[config.mk]
export PLATFORM = asap7
export DESIGN_NAME = reset_sequencer_flat
export DESIGN_NICKNAME = d
export VERILOG_FILES = /design/src/rtl/reset_sequencer_pkg.sv /design/src/rtl/reset_sequencer_if.sv /design/src/rtl/reset_sequencer_cycle_timer.sv /design/src/rtl/reset_sequencer.sv /design/src/flat_wrapper.sv
export SDC_FILE = /design/constraint.sdc
export NUM_CORES = 1
export LEC_CHECK = 0
export BUFFER_PORTS_ARGS = -buffer_cell BUFx2_ASAP7_75t_R
export CORE_UTILIZATION = 40
export CORNER = BC
export DETAILED_ROUTE_END_ITERATION = 10
export GPL_TIMING_DRIVEN = 0
export SETUP_SLACK_MARGIN = 40.0
export SYNTH_ARGS = -nofsm -noshare
export SYNTH_HDL_FRONTEND = slang
export SYNTH_SLANG_ARGS = --single-unit
[constraint.sdc]
# times in ps, capacitances in fF
create_clock -name clk -period 566 [get_ports clk]
set_input_delay 56.6 -clock clk [delete_from_list [all_inputs] [get_ports clk]]
set_output_delay 56.6 -clock clk [all_outputs]
set_load 0.5 [all_outputs]
[src/rtl/reset_sequencer_pkg.sv]
// Shared types and helpers for the reset sequencer slice.
package reset_seq_pkg;

  // Sequencer phases: hold everything, release one domain at a time, steady, or timed out.
  typedef enum logic [1:0] {HOLD, WAIT_ACK, RUN, FAULT} rs_state_t;

  // Widest domain vector the sequencer is meant to drive.
  localparam int MAX_DOMAINS = 8;

  // Width of a domain index. It is never narrower than one bit, so a single-domain
  // build still has a usable fault_domain port.
  function automatic int fd_width(input int n);
    return (n > 1) ? $clog2(n) : 1;
  endfunction

endpackage

[src/rtl/reset_sequencer_if.sv]
// Domain-side bundle: restart request and per-domain acks in; resets and status out.
interface reset_sequencer_if
  import reset_seq_pkg::*;
#(
  parameter int NUM_DOMAINS = 3
);
  localparam int FD_W = fd_width(NUM_DOMAINS);

  logic                   sw_reset_req;
  logic [NUM_DOMAINS-1:0] domain_ack;
  logic [NUM_DOMAINS-1:0] domain_reset;
  logic                   all_ready;
  logic                   busy;
  logic                   fault;
  logic [FD_W-1:0]        fault_domain;

  // The sequencer side drives resets and status.
  modport master (
    input  sw_reset_req, domain_ack,
    output domain_reset, all_ready, busy, fault, fault_domain
  );

  // The board/domain side consumes resets and returns acknowledges.
  modport slave (
    output sw_reset_req, domain_ack,
    input  domain_reset, all_ready, busy, fault, fault_domain
  );
endinterface

[src/rtl/reset_sequencer_cycle_timer.sv]
// Saturating cycle counter with an exact-match terminal flag.
// done is high during the enabled cycle whose edge would make count reach TARGET,
// so the owner can act on that same edge. TARGET=0 never fires.
module cycle_timer #(
  parameter int CNT_W  = 16,
  parameter int TARGET = 1
) (
  input  logic clk,
  input  logic reset,
  input  logic clear,
  input  logic enable,
  output logic done
);
  localparam logic [CNT_W-1:0] CNT_MAX = '1;
  localparam logic [CNT_W:0]   TGT     = (CNT_W + 1)'(TARGET);

  logic [CNT_W-1:0] count_reg;

  // The compare uses one extra bit, so a saturated counter can never alias onto TARGET.
  assign done = enable && (({1'b0, count_reg} + (CNT_W + 1)'(1)) == TGT);

  // The count clears on reset or request, advances when enabled, and sticks at all-ones.
  always_ff @(posedge clk) begin
    if (reset || clear) begin
      count_reg <= '0;
    end else if (enable && (count_reg != CNT_MAX)) begin
      count_reg <= count_reg + 1'b1;
    end
  end
endmodule

[src/rtl/reset_sequencer.sv]
// Power-on / on-demand reset sequencer.
// It holds all domains in reset, then releases them in index order.
// Each release waits for the previous domain's ack.
// An ack that does not arrive in time raises a sticky fault.
module reset_sequencer
  import reset_seq_pkg::*;
#(
  parameter int NUM_DOMAINS = 3,
  parameter int HOLD_CYCLES = 20,
  parameter int ACK_TIMEOUT = 1000,
  parameter int CNT_W       = 16
) (
  input  logic                clk,
  input  logic                reset,
  reset_sequencer_if.master   sif
);
  localparam int              FD_W     = fd_width(NUM_DOMAINS);
  localparam logic [FD_W-1:0] LAST_IDX = FD_W'(NUM_DOMAINS - 1);

  if (NUM_DOMAINS < 1 || NUM_DOMAINS > MAX_DOMAINS || HOLD_CYCLES < 1) begin : g_bad_params
    $error("reset_sequencer: NUM_DOMAINS must be 1..8 and HOLD_CYCLES >= 1");
  end

  rs_state_t              state_reg;
  logic [NUM_DOMAINS-1:0] dr_reg;
  logic                   all_ready_reg;
  logic                   busy_reg;
  logic                   fault_reg;
  logic [FD_W-1:0]        fault_domain_reg;
  logic [FD_W-1:0]        idx_reg;

  logic [NUM_DOMAINS-1:0] ack_sel;
  logic                   ack_cur;
  logic                   hold_done;
  logic                   ack_timeout;

  // Select the ack of the domain being waited on.
  // This is a one-hot AND-OR, so a non-power-of-two domain count never indexes past the vector.
  for (genvar gi = 0; gi < NUM_DOMAINS; gi++) begin : g_ack_sel
    assign ack_sel[gi] = sif.domain_ack[gi] && (idx_reg == FD_W'(gi));
  end
  assign ack_cur = |ack_sel;

  // The hold timer runs only in HOLD while no software request is pending.
  // A pending request keeps it pinned at zero, so the hold count starts when the request falls.
  cycle_timer #(
    .CNT_W  (CNT_W),
    .TARGET (HOLD_CYCLES)
  ) u_hold_timer (
    .clk    (clk),
    .reset  (reset),
    .clear  (sif.sw_reset_req || (state_reg != HOLD)),
    .enable (state_reg == HOLD),
    .done   (hold_done)
  );

  // The ack timer counts consecutive cycles with no ack for the current domain.
  // Each release or ack restarts it.
  cycle_timer #(
    .CNT_W  (CNT_W),
    .TARGET (ACK_TIMEOUT)
  ) u_ack_timer (
    .clk    (clk),
    .reset  (reset),
    .clear  (sif.sw_reset_req || (state_reg != WAIT_ACK) || ack_cur),
    .enable ((state_reg == WAIT_ACK) && !ack_cur),
    .done   (ack_timeout)
  );

  // Sequencer FSM. Every output is a register updated here. A restart request overrides everything else.
  always_ff @(posedge clk) begin
    if (reset || sif.sw_reset_req) begin
      state_reg        <= HOLD;
      dr_reg           <= '1;
      all_ready_reg    <= 1'b0;
      busy_reg         <= 1'b1;
      fault_reg        <= 1'b0;
      fault_domain_reg <= '0;
      idx_reg          <= '0;
    end else begin
      case (state_reg)
        HOLD: begin
          if (hold_done) begin
            state_reg <= WAIT_ACK;
            dr_reg[0] <= 1'b0;
            idx_reg   <= '0;
          end
        end
        WAIT_ACK: begin
          if (ack_cur) begin
            if (idx_reg == LAST_IDX) begin
              state_reg     <= RUN;
              all_ready_reg <= 1'b1;
              busy_reg      <= 1'b0;
            end else begin
              dr_reg  <= dr_reg & ~(NUM_DOMAINS'(1) << (idx_reg + 1'b1));
              idx_reg <= idx_reg + 1'b1;
            end
          end else if (ack_timeout) begin
            state_reg        <= FAULT;
            dr_reg           <= '1;
            fault_reg        <= 1'b1;
            fault_domain_reg <= idx_reg;
            busy_reg         <= 1'b0;
            all_ready_reg    <= 1'b0;
          end
        end
        RUN:     state_reg <= RUN;
        FAULT:   state_reg <= FAULT;
        default: state_reg <= HOLD;
      endcase
    end
  end

  assign sif.domain_reset = dr_reg;
  assign sif.all_ready    = all_ready_reg;
  assign sif.busy         = busy_reg;
  assign sif.fault        = fault_reg;
  assign sif.fault_domain = fault_domain_reg;
endmodule

[src/flat_wrapper.sv]
// flat-port wrapper written by rule: the top's interface ports become plain ports
module reset_sequencer_flat import reset_seq_pkg::*;
#(
  parameter int NUM_DOMAINS = 3,
  parameter int HOLD_CYCLES = 20,
  parameter int ACK_TIMEOUT = 1000,
  parameter int CNT_W       = 16
)
  (clk, reset, sif_sw_reset_req, sif_domain_ack, sif_domain_reset, sif_all_ready, sif_busy, sif_fault, sif_fault_domain);
  reset_sequencer_if #(.NUM_DOMAINS(NUM_DOMAINS)) sif_i ();
  input  logic clk;
  input  logic reset;
  input wire logic [$bits(sif_i.sw_reset_req)-1:0] sif_sw_reset_req;
  input wire logic [$bits(sif_i.domain_ack)-1:0] sif_domain_ack;
  output wire logic [$bits(sif_i.domain_reset)-1:0] sif_domain_reset;
  output wire logic [$bits(sif_i.all_ready)-1:0] sif_all_ready;
  output wire logic [$bits(sif_i.busy)-1:0] sif_busy;
  output wire logic [$bits(sif_i.fault)-1:0] sif_fault;
  output wire logic [$bits(sif_i.fault_domain)-1:0] sif_fault_domain;
  assign sif_i.sw_reset_req = sif_sw_reset_req;
  assign sif_i.domain_ack = sif_domain_ack;
  assign sif_domain_reset = sif_i.domain_reset;
  assign sif_all_ready = sif_i.all_ready;
  assign sif_busy = sif_i.busy;
  assign sif_fault = sif_i.fault;
  assign sif_fault_domain = sif_i.fault_domain;
  reset_sequencer #(.NUM_DOMAINS(NUM_DOMAINS), .HOLD_CYCLES(HOLD_CYCLES), .ACK_TIMEOUT(ACK_TIMEOUT), .CNT_W(CNT_W)) u_core (.clk(clk), .reset(reset), .sif(sif_i));
endmodule
== Yosys cells after proc, flatten, opt, wreduce, memory -nomap -nowiden ==
Index checks and enable logic that the tools add are counted.

* Add/sub/neg operators: 5
* Multipliers: 0
* Divide/modulo/power cells: 0
* Order comparisons: 0
* Eq/ne operators: 18
* Shift operators: 1
* Muxes and demuxes: 19
* Bitwise operators: 3
* Reduce and logical (&&, ||, !) cells: 27

{| class="wikitable"
|+ Operators with widths
! operator !! number
|-
| $add 16x1->17 const B || 2
|-
| $add 16x1->16 const B || 2
|-
| $ne 16x16->1 const B || 2
|-
| $eq 17x10->1 const B || 1
|-
| $eq 17x5->1 const B || 1
|-
| $mux 2 || 7
|-
| $reduce_and 3->1 || 4
|-
| $mux 3 || 3
|-
| $logic_and 1x1->1 || 8
|-
| $pmux 2 s4 || 1
|-
| $reduce_and 4->1 || 2
|-
| $eq 2x2->1 const B || 3
|-
| $logic_or 1x1->1 || 6
|-
| $mux 1 || 6
|-
| $ne 2x1->1 const B || 3
|-
| $ne 2x2->1 const B || 3
|-
| $ne 3x3->1 const B || 2
|-
| $reduce_bool 2->1 || 3
|-
| $eq 2x1->1 const B || 2
|-
| $logic_not 2->1 || 2
|-
| $pmux 2 s2 || 1
|-
| $and 3x3->3 || 1
|-
| $ne 3x1->1 const B || 1
|-
| $not 3->3 || 1
|-
| 6 further kinds || 6
|}

* Bits in registers: 44
* Bits in latches: 0
* RAM bits: 0
* ROM bits: 0
* Input bits: 6
* Output and inout bits: 8
* Logic and storage cells: 83
* Memories kept: 0

== Longest topological paths before layout ==
Gate-level depths: netlist of run 1.

* Word-level depth: 9
* Depth in mapped cells: 9
* Mapped depth without buffers: 7

== By module ==
A second synthesis of run 1 with hierarchy kept.

* Cell total of the unflattened synthesis: 267
* Area, all modules: 35.298 µm²

{| class="wikitable"
|+ By module, submodules not included
! module !! instances !! cells each !! area an instance (µm²) !! sequential area each (µm²)
|-
| cycle_timer at u_core.u_hold_timer || 1 || 95 || 13.224 || 4.666
|-
| cycle_timer at u_core.u_ack_timer || 1 || 94 || 12.641 || 4.666
|-
| reset_sequencer || 1 || 78 || 9.433 || 3.499
|}

== Worst setup path before layout of run 1 ==
Ideal clock, no wire load.

* Path type: reg-to-reg
* Start point: register u_core.u_hold_timer.count_reg[3]
* End point: register u_core.dr_reg[0], in the netlist u_core.sif.domain_reset[0]
* Setup time: 15.0 ps
* Arrival time: 262.1 ps
* Required time: 551.0 ps
* Path slack: 288.8 ps
* Cell stages (with the launch flop): 9
* Path buffers: 1
* Period minus slack after synthesis: 277.2 ps
* Cell sequence: DFFHQNx1 -> OR5x1 -> BUFx6f -> OR4x2 -> OR3x1 -> XOR2x2 -> OR5x2 -> NAND3x1 -> OA21x2

* Word-level cells in the longest chain between the ends: 5

{| class="wikitable"
|+ RTL lines
! element !! RTL line !! text
|-
| from (decl) || reset_sequencer_cycle_timer.sv:17 || <nowiki>logic [CNT_W-1:0] count_reg;</nowiki>
|-
| from (signal assigned) || reset_sequencer_cycle_timer.sv:27 || <nowiki>count_reg <= count_reg + 1'b1;</nowiki>
|-
| $add 16x1->17 || reset_sequencer_cycle_timer.sv:20 || <nowiki>assign done = enable && (({1'b0, count_reg} + (CNT_W + 1)'(1)) == TGT);</nowiki>
|-
| $eq 17x5->1 || reset_sequencer_cycle_timer.sv:20 ||
|-
| $logic_and 1x1->1 || reset_sequencer_cycle_timer.sv:20 ||
|-
| $ne 2x1->1 (no line) || n/a ||
|-
| $reduce_and 4->1 (no line) || n/a ||
|-
| to (signal assigned) || reset_sequencer.sv:96 || <nowiki>dr_reg <= dr_reg & ~(NUM_DOMAINS'(1) << (idx_reg + 1'b1));</nowiki>
|-
| to (decl) || reset_sequencer.sv:25 || <nowiki>logic [NUM_DOMAINS-1:0] dr_reg;</nowiki>
|}

Every way passes these cells.
A chain may end at the register's enable or synchronous reset.

== Final worst setup path of run 1 ==
Ends and elaborated chain as after synthesis.

==> results of run 1 <==
## area by class of cell
type	instances	area (sq um)	area share
Clock inverter	2	0.146	0.00413
Timing Repair Buffer	13	0.948	0.0268
Inverter	18	0.787	0.0223
Clock buffer	5	0.365	0.0103
Buffer	12	0.962	0.0273
Tap cell	64	1.87	0.0528
Sequential cell	44	12.8	0.363
Multi-Input combinational cell	164	17.4	0.493
## worst paths after layout
| check | startpoint | endpoint | slack (ps) | cells after the start |
|---|---|---|---|---|
| worst max register to register | u_core.u_hold_timer.count_reg[3] | u_core.sif.domain_reset[0] | 276 | 8 |
| worst min-delay path | reset | u_core.sif.fault | 35 | 3 |
| worst min register to register | u_core.sif.domain_reset[1] | u_core.sif.domain_reset[1] | 36 | 1 |
| worst max-delay path | u_core.u_hold_timer.count_reg[3] | u_core.sif.domain_reset[0] | 276 | 8 |
## cells by family (layout without fill, tap and decap cells)
kind of cell    after synthesis  after routing  synth area share
flops                        44             44             0.401
xor+xnor                     14             14            0.0702
buf+inv                      30             50            0.0547
simple gates                 88             88             0.266
compound gates               62             62             0.208
## worst register-to-register path, stage by stage, from the launching register on
cell,delay (ps)
DFFHQNx1_ASAP7_75t_R,52
OR5x1_ASAP7_75t_R,39
BUFx6f_ASAP7_75t_R,17
OR4x2_ASAP7_75t_R,40
OR3x1_ASAP7_75t_R,29
XOR2x2_ASAP7_75t_R,22
OR5x2_ASAP7_75t_R,47
NAND3x1_ASAP7_75t_R,19
OA21x2_ASAP7_75t_R,17
## cells in the final DEF (no fill, tap or decap)
cell type and n:
DFFHQNx1_ASAP7_75t_R 44, BUFx2_ASAP7_75t_R 28, OA21x2_ASAP7_75t_R 20, INVx1_ASAP7_75t_R 18, AND2x2_ASAP7_75t_R 16, NAND2x1_ASAP7_75t_R 16, AO21x1_ASAP7_75t_R 15, OAI21x1_ASAP7_75t_R 14
XOR2x2_ASAP7_75t_R 13, AND3x1_ASAP7_75t_R 12, OR3x1_ASAP7_75t_R 9, OR5x1_ASAP7_75t_R 8, OR4x1_ASAP7_75t_R 6, OR2x2_ASAP7_75t_R 6, OA211x2_ASAP7_75t_R 6, AND4x1_ASAP7_75t_R 4
NOR2x1_ASAP7_75t_R 3, NAND3x1_ASAP7_75t_R 3, OR4x2_ASAP7_75t_R 2, AOI21x1_ASAP7_75t_R 2, AOI211x1_ASAP7_75t_R 2, AO221x1_ASAP7_75t_R 2, INVx3_ASAP7_75t_R 2, BUFx6f_ASAP7_75t_R 1
NOR3x1_ASAP7_75t_R 1, XNOR2x2_ASAP7_75t_R 1, OR5x2_ASAP7_75t_R 1, AND5x1_ASAP7_75t_R 1, AO21x2_ASAP7_75t_R 1, BUFx3_ASAP7_75t_R 1
## through the flow
stage | util | hold slack [ps] | worst slack, ps | total power, uW | instance area, sq um
after floorplan | - | 34.1 | 289 | 125 | 32.0
after global placement | 0.452 | 34.7 | 276 | 126 | 34.8
after detailed placement | 0.452 | 35.1 | 277 | 126 | 34.8
after CTS | 0.459 | 33.9 | 276 | 176 | 35.3
after global routing | 0.459 | 33.4 | 269 | 179 | 35.3
final | 0.459 | 35.5 | 276 | 175 | 35.3
## cell usage after synthesis
| cell | n |
|---|---|
| BUFx3_ASAP7_75t_R | 1 |
| NAND3x1_ASAP7_75t_R | 3 |
| AO221x1_ASAP7_75t_R | 2 |
| BUFx2_ASAP7_75t_R | 10 |
| OR3x1_ASAP7_75t_R | 9 |
| OAI21x1_ASAP7_75t_R | 14 |
| NOR3x1_ASAP7_75t_R | 1 |
| DFFHQNx1_ASAP7_75t_R | 44 |
| AND4x1_ASAP7_75t_R | 4 |
| AND5x1_ASAP7_75t_R | 1 |
| OR4x1_ASAP7_75t_R | 6 |
| OR4x2_ASAP7_75t_R | 2 |
| OR5x1_ASAP7_75t_R | 8 |
| AND2x2_ASAP7_75t_R | 16 |
| BUFx6f_ASAP7_75t_R | 1 |
| AO21x1_ASAP7_75t_R | 15 |
| AOI211x1_ASAP7_75t_R | 2 |
| NAND2x1_ASAP7_75t_R | 16 |
| OA211x2_ASAP7_75t_R | 6 |
| AOI21x1_ASAP7_75t_R | 2 |
| OR2x2_ASAP7_75t_R | 6 |
| INVx1_ASAP7_75t_R | 18 |
| AND3x1_ASAP7_75t_R | 12 |
| AO21x2_ASAP7_75t_R | 1 |
| XOR2x2_ASAP7_75t_R | 13 |
| NOR2x1_ASAP7_75t_R | 3 |
| OA21x2_ASAP7_75t_R | 20 |
| XNOR2x2_ASAP7_75t_R | 1 |
| OR5x2_ASAP7_75t_R | 1 |
## power by group
group | internal, uW | switching (uW) | leakage [uW]
clock | 14.1 | 39.4 | 0.000315
combinational | 2.01 | 2.61 | 0.0158
sequential | 117 | 0.366 | 0.00709
total | 133 | 42.4 | 0.0232
## metal layers
layer	routed length, um	vias to the layer above	share of wire	track usage
M6	0	0	0	0
M2	235	1139	0.49	0.125
M3	219	53	0.45	0.0917
M4	18	11	0.037	0.0156
M5	9	0	0.019	0.0162
M1	-	875	-	-
M7	0	-	0	0
==> results.txt, run 1 <==
- The flow ran to the end, and the final reports show no timing, DRC or antenna violations.
- Worst-case clock skew: about 6.0 ps
- Setup repair after global routing missed its margin: false
- Once the clock tree was built, the setup fixing pass inserted 0 buffers.
- The longest clock path from root to sink contains 2 buffers.
- DRC violation count after routing: 0
- Global route total overflow: 0
- The number of pins exceeding their max-slew limit in the final report was 0.
* Average cell area after synthesis: around 0.13 sq um
* CTS tree: done
- Syn-to-layout area delta: 10.4%
* Clock Tree Root: BUFx2_ASAP7_75t_R
- Placer Congestion: roughly 0.53
* Synth Instances: 238
* Clock period minus final worst setup slack: around 290 ps
* Chip width: roughly 11 um
- Portion of the clock cycle consumed by the worst path in the final layout: 0.512
- On the critical path, the stage with the largest delay is an instance of DFFHQNx1_ASAP7_75t_R.
- The detail route stage leaves a number of antenna-violating nets equal to 0.
* Post-detailed-placement half-perimeter wirelength: roughly 350 um
- Data arrives at the worst endpoint at roughly 320 ps.
- Clock edge transition at the registers on the reported setup and hold paths: ~32 ps
* Flop and latch count out of synthesis: between 40 and 50
* Total number of H-tree levels: 2
* Vias in the first global route: about 1.9k
* Post-detailed-routing wire length: ~480 um
* Filler cell count: approximately 420
- After floorplanning, the core was divided into 32 placement rows.
* Routed via count: just over 2k
- Count of antenna diodes in the layout: 0
- Traced cell by cell, the critical path runs through OR5x1, BUFx6f, OR4x2, OR3x1, XOR2x2, OR5x2, NAND3x1, OA21x2.
- In the routed layout, each cell is associated on average with a via count of between 6 and 7.
* Critical Path RT: 600 ps
- Of all cell types, the one taking the most synthesized area is DFFHQNx1_ASAP7_75t_R.
- The count of cells in the finished layout, fillers not included, comes to ~320.
- The first global-routing pass estimated ~820 um of wire.
* Hold Fails Final Rpt: 0
- Post-synthesis net count: ~240
* Core Region: 77.0 sq um
- Source-to-sink clock delay at the later pin of the worst-skew pair: 42 ps
* Maximum Capacitance Violations: 0
* Largest stage delay, worst path: about 52 ps
* Die height: 10.9 um
* Class of the tightest hold or removal check: in -> reg
- Setup violations remaining at the end of the flow were counted as 0.
- CTS resizes: 0
- The share of synthesized area in the top cell type comes to 0.401.
- For this configuration, the core starts out at a cell density of 0.416.
- In this run the power density over the cells is slightly below 5000 mW/mm^2.
- STA classifies the critical path startpoint as a flop.
- Pin placement for this block handled 14 I/O pins.
* Critical path endpoint category: flop
* Critical path buffers and inverters: 1
- Leak Pwr: around 0.023 uW
* Aggregate negative setup slack: 0 ps
- Including well taps, the total number of placed cells is 315.
- The number of hold buffers added after CTS was 0.
* CTS sink cnt: 44
- In the global route stage, overall resource usage came out at 0.0507.
- For this run, the number of Yosys warnings is 1.
- Critical path class: reg -> reg
- Post-synthesis instance area: between 30 and 40 sq um
* Worst-Margin Slew: 45.8 ps
- Cell family contributing the most delay on the critical path: simple AND/OR/NAND/NOR gates
- Of all nets on the critical path, the largest fanout is 8.
- Entering global routing, the biggest net connects 14 pins.
- In the post-synthesis netlist, the biggest area contributors are DFFHQNx1_ASAP7_75t_R, XOR2x2_ASAP7_75t_R, OA21x2_ASAP7_75t_R.
- Port buffering added 13 buffers.
* Total clock buffers created by CTS: 5
* Remaining max-slew budget at the tightest pin: 0.857
* Portion of the post-synthesis area used by sequential elements: 0.401
- The first detailed-routing pass ran for 2 iterations.
* Fmax: 3450 MHz
- The net count of the finished layout is between 200 and 300.
- The first routing iteration left between 70 and 80 violations.
- Routed length per placed instance: around 1.5 um
- Full die area: 120 sq um
- The netlist uses 29 different library cells.
- In the final layout, the share of cells above drive strength 1 is 0.380.
- The worst-case IR drop observed on VDD is 1140 uV.
(Power assumes the default switching activity.)
==> run 2: changes to the inputs <==
==> constraint.sdc (replaced) <==
# times in ps, capacitances in fF
create_clock -name clk -period 260 [get_ports clk]
set_input_delay 26 -clock clk [delete_from_list [all_inputs] [get_ports clk]]
set_output_delay 26 -clock clk [all_outputs]
set_load 0.5 [all_outputs]
==> results.txt, run 2 (same netlist as run 1, synthesis figures left out) <==
- Worst setup slack after layout: -3.02 ps (-279 ps)
- Clock Tree Root: BUFx2_ASAP7_75t_R
- Hold_ws: 3.29 ps (-32.2 ps)
* M4 WL: 26 um (+44%)
- Crit Reg-Reg Endpoint: u_core.state_reg[0]
* Total clock buffers created by CTS: 5 (unchanged)
- DR pass1 iterations: 3 (+1)
* Remaining max-slew budget at the tightest pin: 0.859 (+0.00222)
- The via count of the first global-routing pass was 2035 (+6.4%).
- Critical path data arrival time: 296 ps (-27 ps)
* Crit path max-delay cell type: OR5x2_ASAP7_75t_R
- Post-detailed-routing wire length: 532 um (+10%)
- Clock edge transition at the registers on the reported setup and hold paths: 34 ps (+3 ps)
- Maximum buffer depth of the clock tree: 2 (unchanged)
- Wire length on M3: 256 um (+17%)
* Run status: finished with violations
- The number of port buffers came to 13 (unchanged).
* Crit path to: u_core.state_reg[0]
- The number of cells on the critical path was 8 (unchanged).
- Total routing resource utilization after global routing: 0.0568 (+0.00604)
- The worst hold path begins at reset.
- The worst clock skew is 5.14 ps (-0.825 ps).
- Number of cells on the worst hold path: 3 (unchanged)
- Cell family contributing the most delay on the critical path: simple AND/OR/NAND/NOR gates
* Largest net degree at the start of global routing: 16 (+2)
- The initial DRC count is 40 (-45%).
- The final HPWL from detailed placement was 346 um (-0.43%).
- Global-route wire length before repair: 904 um (+11%)
- The total placed instance area is 35.0 sq um (+0.50%).
- The fmax is 3800 MHz (+10%).
- Critical path endpoint category: flop
- The largest driver fanout on the critical path is 5 (-3).
* Class of the tightest hold or removal check: in -> reg
- Maximum Capacitance Violations: 0 (unchanged)
- The core region area came to 77.0 sq um (unchanged).
- The total number of H-tree levels was 2 (unchanged).
- Source-to-sink clock delay at the later pin of the worst-skew pair: 43 ps (about the same)
- Row count: 32 (unchanged)
* Syn-to-layout area delta: 20.9%
* Peak VDD IR: 3820 uV (+240%)
* CTS sink cnt: 44 (unchanged)
- The worst path required time came to 293 ps (-306 ps).
* Critical-path cell list: OR5x1, BUFx6f, OR4x2, OR3x1, AO21x1, OR5x2, NAND2x1, AND3x1
- Critical path startpoint category: flop
* CTS tree: done
- Clock period minus final worst setup slack: 263 ps (-27.0 ps)
- Fraction of layout instances using a drive strength above 1: 0.467 (+0.0868)
* Final Max Tran Viols: 0 (unchanged)
* Most common cell after layout, fill and taps aside: DFFHQNx1_ASAP7_75t_R
- The final worst-path cycle share was 1.01 (+0.499).
* Setup repair after global routing missed its margin: true
* Hold Fails Final Rpt: 0 (unchanged)
- Wire length on M2: 234 um (-0.43%)
- Die height: 10.9 um (unchanged)
* Area of all placed cells without fillers: 38.7 sq um (+9.5%)
* Global route total overflow: 0 (unchanged)
- Leak Pwr: 0.0288 uW (+24%)
- Fraction of the core area covered by cells at the end of the flow: 0.502 (+0.0437)
- The power density over cell area came to 11500 mW/mm^2 (+130%).
- Worst-Margin Slew: 45.1 ps (-0.711 ps)
- The average wire length per cell after detail routing was 1.52 um (+1.6%).
- Setup slack on the worst flop-to-flop path: -3 ps (-279 ps)
- The top-level I/O count came to 14 (unchanged).
* Worst setup timing slack at the placement stage: -21.4 ps (-298 ps)
- The critical path buffer and inverter count came to 1 (unchanged).
- Placer Congestion: 0.518 (-1.7%)
* Count of antenna diodes in the layout: 0 (unchanged)
- The critical path is of the reg -> reg type.
* Failing checks: setup timing
- Leading cell types in the layout, fill and taps excluded: DFFHQNx1_ASAP7_75t_R, BUFx3_ASAP7_75t_R, BUFx2_ASAP7_75t_R, OA21x2_ASAP7_75t_R, INVx1_ASAP7_75t_R
- DRC violation count after routing: 0 (unchanged)
- Post-route antenna net violation count: 0 (unchanged)
- The cell count of the worst reg-to-reg path came to 8 (unchanged).
* Launching instance or port of the critical path: u_core.u_hold_timer.count_reg[4]
* Count of final setup violators: 2 (+2)
- Total Nets Final: 290 (+9.8%)
- The total vias in the final route was 2193 (+5.5%).
- Launch point of the worst reg-to-reg path: u_core.u_hold_timer.count_reg[4]
- Full die area: 120 sq um (unchanged)
- Number of hold-repair buffers added at the cts stage: 0 (unchanged)
* Starting utilization of the core area: 0.416 (unchanged)
- Largest stage delay, worst path: 46 ps (-6 ps)
* Number of vias per cell after detailed routing: 6.28 (-2.6%)
* Chip width: 10.9 um (unchanged)
[run 2: power by group]
part | switching (uW) | internal, uW | total (uW)
Sequential | 0.328 | 254 | 254
Combinational | 6.46 | 5.34 | 11.8
Clock | 96.0 | 84.0 | 180
Total | 103 | 343 | 446
[run 2: metrics by stage]
stage               instances  total power, uW  TNS [ps]
detailed placement        315              275      -216
CTS                       343              449         0
global placement          315              275      -210
floorplan                 238              272     -44.5
global route              349              457     -29.1
finish                    349              446     -5.62
[run 2: layer usage]
| metal | GRT usage | vias up | part of all wire |
|---|---|---|---|
| M1 | - | 927 | - |
| M2 | 0.134 | 1191 | 0.44 |
| M3 | 0.108 | 59 | 0.48 |
| M4 | 0.0153 | 16 | 0.049 |
| M5 | 0.0193 | 0 | 0.030 |
| M6 | 0 | 0 | 0 |
| M7 | 0 | - | 0 |
[run 2: worst register-to-register path: stages, from the launching register on]
cell	delay, ps
DFFHQNx1_ASAP7_75t_R	44
OR5x1_ASAP7_75t_R	37
BUFx6f_ASAP7_75t_R	16
OR4x2_ASAP7_75t_R	35
OR3x1_ASAP7_75t_R	28
AO21x1_ASAP7_75t_R	18
OR5x2_ASAP7_75t_R	46
NAND2x1_ASAP7_75t_R	12
AND3x1_ASAP7_75t_R	18
[run 2: worst min path at each step]
stage | to | slack, ps
after global routing | u_core.sif.fault | 1
after global placement | u_core.sif.domain_reset[2] | 35
final | u_core.sif.fault | 3
after detailed placement | u_core.sif.domain_reset[2] | 35
after CTS | u_core.sif.fault | 2
after floorplan | u_core.sif.domain_reset[1] | 34
[run 2: layout make-up]
cell class,instances,area [sq um]
tap,64,1.87
inverter,18,0.802
clock buffer,6,0.802
clock inverter,2,0.190
buffer,12,1.14
sequential,44,12.9
timing repair buffer,39,3.37
multi-input combinational,164,17.6
fill,406,38.3
[run 2: timing repair]
action                                 4_1_cts  5_1_grt
setup buffers                               19        6
pin swaps                                   10        6
resized for setup                            8        5
setup endpoints to repair                   30       33
endpoints found under the hold margin        0        0
cloned                                       1        0
